## src/rtl/mdu_seq.sv

```systemverilog
// mdu_seq: sequential RISC-V M-extension unit.
// Multiplies complete one cycle after accept. Divides use a restoring
// shift-subtract loop that produces one quotient bit per cycle, followed by a
// sign fix-up cycle. Divide-by-zero and signed overflow finish in one cycle.
//
// Ports
//   clk_i        clock, all state updates on the rising edge
//   rst_i        synchronous active-high reset
//   req_i        operation request
//   operator_i   funct3: MUL, MULH, MULHSU, MULHU, DIV, DIVU, REM, REMU
//   operand_a_i  rs1 (dividend / multiplicand)
//   operand_b_i  rs2 (divisor / multiplier)
//   kill_i       flush, aborts any in-flight operation
//   ready_o      a request can be accepted this cycle
//   busy_o       divide in progress (stall request)
//   valid_o      result_o valid this cycle (one-cycle pulse)
//   result_o     result, held until the next operation completes
module mdu_seq #(
  parameter int WORD_WIDTH = 32
) (
  input  logic                  clk_i,
  input  logic                  rst_i,
  input  logic                  req_i,
  input  logic [2:0]            operator_i,
  input  logic [WORD_WIDTH-1:0] operand_a_i,
  input  logic [WORD_WIDTH-1:0] operand_b_i,
  input  logic                  kill_i,
  output logic                  ready_o,
  output logic                  busy_o,
  output logic                  valid_o,
  output logic [WORD_WIDTH-1:0] result_o
);

  localparam int W = WORD_WIDTH;

  typedef enum logic [1:0] {S_IDLE, S_DIV, S_FIXUP, S_DONE} state_t;

  state_t         state_q, state_d;
  logic [4:0]     cnt_q;
  logic           is_rem_q, is_sgn_q, neg_a_q, neg_b_q;
  logic [W-1:0]   quo_q, rem_q, dvs_q, result_q;

  function automatic logic [W-1:0] negate(input logic [W-1:0] x);
    return ~x + W'(1);
  endfunction

  function automatic logic [W-1:0] magnitude(input logic [W-1:0] x, input logic sgn);
    return (sgn && x[W-1]) ? negate(x) : x;
  endfunction

  logic accept, is_div, div_sgn, div_zero, div_ovf;

  assign ready_o  = (state_q == S_IDLE) || (state_q == S_DONE);
  assign busy_o   = (state_q == S_DIV) || (state_q == S_FIXUP);
  assign valid_o  = (state_q == S_DONE);
  assign result_o = result_q;

  assign accept   = req_i && ready_o && !kill_i;
  assign is_div   = operator_i[2];
  assign div_sgn  = !operator_i[0];
  assign div_zero = (operand_b_i == '0);
  assign div_ovf  = div_sgn && (operand_a_i == {1'b1, {(W-1){1'b0}}})
                  && (operand_b_i == {W{1'b1}});

  // Multiply: operands sign- or zero-extended to 2W, product kept mod 2^2W.
  logic               mul_a_sgn, mul_b_sgn;
  logic signed [2*W-1:0] mul_a, mul_b, mul_p;
  logic [W-1:0]       mul_res;

  assign mul_a_sgn = (operator_i[1:0] != 2'b11);
  assign mul_b_sgn = (operator_i[1] == 1'b0);
  assign mul_a     = {{W{mul_a_sgn & operand_a_i[W-1]}}, operand_a_i};
  assign mul_b     = {{W{mul_b_sgn & operand_b_i[W-1]}}, operand_b_i};
  assign mul_p     = mul_a * mul_b;
  assign mul_res   = (operator_i[1:0] == 2'b00) ? mul_p[W-1:0] : mul_p[2*W-1:W];

  // Restoring divide step: shift the next dividend bit into the partial
  // remainder and subtract the divisor when it fits.
  logic [W:0] shift_rem, diff;
  assign shift_rem = {rem_q, quo_q[W-1]};
  assign diff      = shift_rem - {1'b0, dvs_q};

  always_comb begin
    state_d = state_q;
    case (state_q)
      S_IDLE, S_DONE: begin
        if (accept)
          state_d = (!is_div || div_zero || div_ovf) ? S_DONE : S_DIV;
        else if (state_q == S_DONE)
          state_d = S_IDLE;
      end
      S_DIV:   if (cnt_q == 5'd31) state_d = S_FIXUP;
      S_FIXUP: state_d = S_DONE;
      default: state_d = S_IDLE;
    endcase
    if (kill_i) state_d = S_IDLE;
  end

  always_ff @(posedge clk_i) begin
    if (rst_i) begin
      state_q  <= S_IDLE;
      cnt_q    <= '0;
      is_rem_q <= 1'b0;
      is_sgn_q <= 1'b0;
      neg_a_q  <= 1'b0;
      neg_b_q  <= 1'b0;
      quo_q    <= '0;
      rem_q    <= '0;
      dvs_q    <= '0;
      result_q <= '0;
    end else begin
      state_q <= state_d;
      if (kill_i) begin
        cnt_q <= '0;
      end else if (accept) begin
        // Accept: capture operation, resolve single-cycle results.
        is_rem_q <= operator_i[1];
        is_sgn_q <= div_sgn;
        neg_a_q  <= operand_a_i[W-1];
        neg_b_q  <= operand_b_i[W-1];
        cnt_q    <= '0;
        if (!is_div)
          result_q <= mul_res;
        else if (div_zero)
          result_q <= operator_i[1] ? operand_a_i : {W{1'b1}};
        else if (div_ovf)
          result_q <= operator_i[1] ? '0 : operand_a_i;
        else begin
          quo_q <= magnitude(operand_a_i, div_sgn);
          dvs_q <= magnitude(operand_b_i, div_sgn);
          rem_q <= '0;
        end
      end else if (state_q == S_DIV) begin
        // Iterate: one quotient bit per cycle.
        if (!diff[W]) begin
          rem_q <= diff[W-1:0];
          quo_q <= {quo_q[W-2:0], 1'b1};
        end else begin
          rem_q <= shift_rem[W-1:0];
          quo_q <= {quo_q[W-2:0], 1'b0};
        end
        cnt_q <= cnt_q + 5'd1;
      end else if (state_q == S_FIXUP) begin
        // Fix-up: restore signs; quotient truncates toward zero.
        if (is_rem_q)
          result_q <= (is_sgn_q && neg_a_q) ? negate(rem_q) : rem_q;
        else
          result_q <= (is_sgn_q && (neg_a_q != neg_b_q)) ? negate(quo_q) : quo_q;
      end
    end
  end

endmodule

```

## config.mk

```make
export PLATFORM = asap7
export DESIGN_NAME = mdu_seq
export DESIGN_NICKNAME = d
export VERILOG_FILES = /design/src/rtl/mdu_seq.sv
export SDC_FILE = /design/constraint.sdc
export NUM_CORES = 2
export LEC_CHECK = 0
export ABC_AREA = 1
export BUFFER_PORTS_ARGS = -buffer_cell BUFx2_ASAP7_75t_R
export CELL_PAD_IN_SITES_DETAIL_PLACEMENT = 0
export CELL_PAD_IN_SITES_GLOBAL_PLACEMENT = 1
export CORE_MARGIN = 1.2
export CORE_UTILIZATION = 25
export CORNER = WC
export CTS_BUF_LIST = BUFx8_ASAP7_75t_R BUFx16f_ASAP7_75t_R
export DETAILED_ROUTE_END_ITERATION = 8
export GPL_ROUTABILITY_DRIVEN = 0
export GPL_TIMING_DRIVEN = 0
export PLACE_DENSITY = 0.57
export SLEW_MARGIN = 20
export SYNTH_ARGS = -nofsm -noshare
export SYNTH_HDL_FRONTEND = slang
export SYNTH_SLANG_ARGS = --single-unit
```

## constraint.sdc

```tcl
# times in ps, capacitances in fF
create_clock -name clk_i -period 1510 [get_ports clk_i]
set_clock_uncertainty 5 [all_clocks]
set_input_delay 226.5 -clock clk_i [delete_from_list [all_inputs] [get_ports clk_i]]
set_output_delay 226.5 -clock clk_i [all_outputs]
set_load 5 [all_outputs]
```

Yosys cells after proc, flatten, opt, wreduce, memory -nomap -nowiden
Cells that the tools add are included.
{ "op_classes": {"n_addsub": 6, "n_bitwise": 10, "n_mux": 31, "n_eq_ne": 15, "mul": 1, "reduce_logical": 28} }
{ "ops": {"columns": ["op", "n"], "rows": [
  ["2-to-1 mux 32 bit", 25],
  ["adder 32 x 1 -> 32 bit (second input constant)", 4],
  ["NOT 32 bit", 4],
  ["== test 32 bit (second input constant)", 2],
  ["multiplier 33 x 33 -> 64 bit", 1],
  ["subtractor 33 x 32 -> 33 bit", 1],
  ["logical NOT 32 bit", 1],
  ["inequality test 2 bit (second input constant)", 5],
  ["AND reduction 5 bit", 2],
  ["logical AND 1 bit", 8],
  ["2-to-1 mux 2 bit", 4],
  ["one-hot mux 2 bit (3 select lines)", 1],
  ["adder 5 x 1 -> 5 bit (second input constant)", 1],
  ["== test 5 bit (second input constant)", 1],
  ["== test 2 bit (second input constant)", 2],
  ["logical NOT 2 bit", 2],
  ["logical OR 1 bit", 4],
  ["inequality test 4 x 2 -> 1 bit (second input constant)", 1],
  ["NOT 1 bit", 4],
  ["AND reduction 2 bit", 2],
  ["AND reduction 4 bit", 1],
  ["nonzero test 2 bit", 2],
  ["OR reduction 2 bit", 2],
  ["logical NOT 1 bit", 3],
  ["other kinds (7)", 8]
]} }
{ "totals": {"regBits": 139, "out_inout_bits": 35, "input_bits": 71} }

Longest topological paths before layout
{ "logic_depth": {"word_depth": 7, "mapped_depth": 39, "depth_no_buf": 34} }

Least setup slack after synthesis
OpenSTA, ideal clock, no wires.
{ "synth_path": {"path_type": "input port to flip-flop", "start": "input port operator_i[0]", "end": "register result_q[31] (netlist: result_o[31])", "cell_stages": 32, "setup_ps": 30.0, "path_slack_ps": -196.4, "arrival_ps": 1671.4, "path_cell_list": "BUFx3 -> AO21x1 -> BUFx3 -> BUFx3 -> BUFx2 -> NOR2x1 -> XOR2x2 -> AO32x1 -> BUFx2 -> FAx1 -> INVx1 -> FAx1 -> INVx1 -> FAx1 -> INVx1 -> FAx1 -> FAx1 -> FAx1 -> INVx1 -> FAx1 -> AND2x2 -> NOR2x1 -> AND2x2 -> AND2x2 -> AO221x1 -> AO21x1 -> INVx1 -> OAI21x1 -> AOI21x1 -> NOR2x1 -> OAI21x1 -> AOI21x1"} }
{ "synth_between": {"elab_chain_len": 6, "word_cells_on_any_way": 12} }
{ "synth_lines": {"columns": ["element", "line", "source"], "rows": [
  ["start, declared", "24", "input logic [2:0] operator_i,"],
  ["inequality test 2 bit", "70", "assign mul_a_sgn = (operator_i[1:0] != 2'b11);"],
  ["bitwise AND 1 bit", "72", "assign mul_a = {{W{mul_a_sgn & operand_a_i[W-1]}}, operand_a_i};"],
  ["multiplier 33 x 33 -> 64 bit", "74", "assign mul_p = mul_a * mul_b;"],
  ["2-to-1 mux 32 bit", "75", "assign mul_res = (operator_i[1:0] == 2'b00) ? mul_p[W-1:0] : mul_p[2*W-1:W];"],
  ["2-to-1 mux 32 bit", "122", "if (!is_div)"],
  ["2-to-1 mux 32 bit", "115", "end else if (accept) begin"],
  ["end signal, assigned", "123", "result_q <= mul_res;"],
  ["end signal, assigned", "125", "result_q <= operator_i[1] ? operand_a_i : {W{1'b1}};"],
  ["end signal, assigned", "127", "result_q <= operator_i[1] ? '0 : operand_a_i;"],
  ["end, declared", "41", "logic [W-1:0] quo_q, rem_q, dvs_q, result_q;"]
]} }
Several ways; a longest one is shown, not always the timed one.
A chain may end at the register's enable or synchronous reset.

Worst setup path after layout
{ "layout_path": {"start": "input port operand_b_i[31]", "end": "register result_q[17] (netlist: result_o[17])"} }
{ "layout_between": {"elab_chain_len": 5, "word_cells_on_any_way": 11} }
{ "layout_lines": {"columns": ["element", "line", "source"], "rows": [
  ["start, declared", "26", "input logic [WORD_WIDTH-1:0] operand_b_i,"],
  ["bitwise AND 1 bit", "73", "assign mul_b = {{W{mul_b_sgn & operand_b_i[W-1]}}, operand_b_i};"],
  ["multiplier 33 x 33 -> 64 bit", "74", null],
  ["2-to-1 mux 32 bit", "75", null],
  ["2-to-1 mux 32 bit", "122", null],
  ["2-to-1 mux 32 bit", "115", null]
]} }
Several ways; a longest one is shown, not always the timed one.

==> results.txt <==
Max-cap viol count: 0
Worst hold slack: 81.4 ps
Sequential Area: 40.5 µm²
Post-Synthesis Cells: 7446
Layout overhead on the synthesized area: 14.7%
Crit path kind: primary input to flop
Clk Latency, worst-skew pair: 91 ps
Grt total ovfl: 0
TritonCTS Buffers: 17
Endpoints failing setup: 32
Worst Path Max Fanout: 11
IO Count: 106
Fill count: 14.9k
Synth area leader: FAx1
Share of layout cells above drive strength 1: 0.368
Routed vias: 62.9k
Syn nets: 8547
Sequential-to-total area share from yosys stat: 0.0532
Unrepaired setup endpoints after global routing: true
Num rows: 203
Antenna violation net count after detailed routing: 0
Register bit total from synthesis: 139
CTS clk-pin slew, worst paths: 18 ps
First-pass DRT Iterations: 5
Synth Flop Type: DFFHQNx1
Cell variety after synth: 46
Wire per inst: 3.48 µm
Worst hold path type: flop to flop
Initial Util: 0.252
Largest net degree at the start of global routing: 17
Gr usage total: 0.107
Hpwl dp: 25000 µm
Top cell type's share of synthesized area: 0.276
First-pass GRT wire length: 41300 µm
Final wirelength: 30100 µm
CP bufs+invs: 12
Launch point of the worst path: operand_b_i[31]
FFs w/ async S/R, synth: 0
Most frequent cells after synthesis: 2120 x INVx1, 1152 x AND2x2, 1030 x FAx1
Crit-path max cell delay: 86 ps
Root buffer cell: BUFx16f
WP depth: 33
Status: finished, violations left
Ant. Diodes: 0
Final worst setup slack: -120 ps
Period Utilization, post-route: 1.08
Setup crit start kind: primary input
Most common cell in the netlist: INVx1
CTS H-tree lvls: 4
CTS Sinks: 139
M3 WL post-DR: 15000 µm
Synth Warn #: 1
CTS Buffer Depth: 2
Critical Path AT: 1686 ps
Final Max Slew Viols: 0
Critical Path RT: 1566 ps
Number of global-route vias before repair: 56.6k
Fin crit period: 1630 ps
Dpl ws: -484 ps
Synth top area cells: FAx1 28%, AND2x2 13%, INVx1 12%
Final nets: 9114
Mean Syn Cell Area: 0.102 µm²
CP top delay family: adder cells
Relative slew slack: 0.416
Violated checks: negative setup slack
Core area: 3020 µm²
HP Start: neg_b_q$_SDFFE_PP0P_
CTS tree: built
WL M2: 10600 µm
DR WL M4: 3180 µm
Die area: 3320 µm²
Critical Path End: result_o[17]$_SDFFE_PP0P_
DIE HEIGHT: 57.6 µm
Cells on worst reg2reg path: 20
CTS Hold Buffers Added: 0
R2R setup slack: 576 ps
DR vias/cell: 7.28
DRT iter0 DRCs: 1122
Mapped Area: 762 µm²
Residual DRC: 0
Die Wd: 57.6 µm
Worst Tran Pin Value: 187 ps
Worst path slowest cell: FAx1
Multi-input combinational cell area: 602 µm²
Final hold viol count: 0
Fmax achieved: 613 MHz
RR Endpoint: rem_q[16]$_SDFFE_PP0P_
Setup crit end kind: flop
R2r startpoint: quo_q[31]$_SDFFE_PP0P_
# port buffers: 74
[state kept, by name (all words and copies together), names as in the netlist]
name	count
cnt_q	5
dvs_q	32
is_rem_q	1
is_sgn_q	1
neg_a_q	1
neg_b_q	1
quo_q	32
rem_q	32
result_o	32
state_q	2
[worst register-to-register path: cells and delay by family (launching register included)]
family	cells	stage delay [ps]
AO/OA/AOI/OAI	11	346
flip-flops	1	108
buffers and inverters	3	172
adder cells (fa/ha/maj)	1	70
XOR/XNOR	1	66
AND/OR/NAND/NOR	4	133
[worst min-delay path by stage]
stage	to	cells after the start
after global placement	neg_b_q$_SDFFE_PP0P_	1
after floorplan	neg_b_q$_SDFFE_PP0P_	1
after detailed placement	neg_b_q$_SDFFE_PP0P_	1
after CTS	neg_b_q$_SDFFE_PP0P_	1
final	neg_b_q$_SDFFE_PP0P_	1
after global routing	neg_b_q$_SDFFE_PP0P_	1
[stage by stage]
stage                     instance area, µm²  utilization  TNS, ps  cells
after global routing                     874        0.289    -4729   8637
after global placement                   791        0.262   -15105   8131
after CTS                                866        0.286    -1847   8564
final                                    874        0.289    -3038   8637
after floorplan                          768            -    -1278   7446
after detailed placement                 792        0.262   -13805   8137
[area by class of cell]
cell class                 count  share of cell area
sequential                   139              0.0464
inverter                    2125               0.107
tap                          611              0.0204
clock buffer                  19             0.00680
buffer                       429              0.0706
multi-input combinational   4742               0.689
timing repair buffer         559              0.0564
clock inverter                13             0.00329
[placed cells by master (no fill, tap or decap), drive strengths merged, types with 8 or more instances in the layout]
master / count
NAND3: 18
OAI22: 12
MAJ: 30
AO22: 11
AOI211: 15
XNOR2: 96
AOI22: 8
OA211: 25
BUF: 1007
DFFHQN: 139
NOR2: 404
AND4: 22
AOI21: 249
AO21: 358
OR3: 39
INV: 2131
AO32: 50
FA: 1030
AND2: 1153
NOR3: 11
OA21: 142
OAI21: 193
NAND2: 321
AND3: 131
OR2: 17
XOR2: 378
AO221: 10
[routing by layer]
metal / vias up / part of all wire / global-route usage
M4: 454 / 0.11 / 0.0341
M7: - / 0.0014 / 0.00117
M5: 10 / 0.040 / 0.0269
M1: 20500 / - / -
M2: 37800 / 0.35 / 0.232
M6: 6 / 0.00083 / 0.000773
M3: 4184 / 0.50 / 0.225
[what timing repair did]
action / 4_1_cts / 5_1_grt
setup buffers: 391 / 76
resized for setup: 812 / 63
setup endpoints to repair: 32 / 32
cloned: 12 / 1
pin swaps: 535 / 244
[cell families after synthesis]
logic type      count (synthesis)  synth area share
fa+ha+maj                    1060             0.281
xor+xnor                      474            0.0997
simple gates                 2128             0.249
buf+inv                      2565             0.165
flops                         139            0.0532
compound gates               1080             0.152
Power is left out: the tool's default activity adds up to more than one toggle a clock period on the data nets, which glitch-free logic cannot reach.
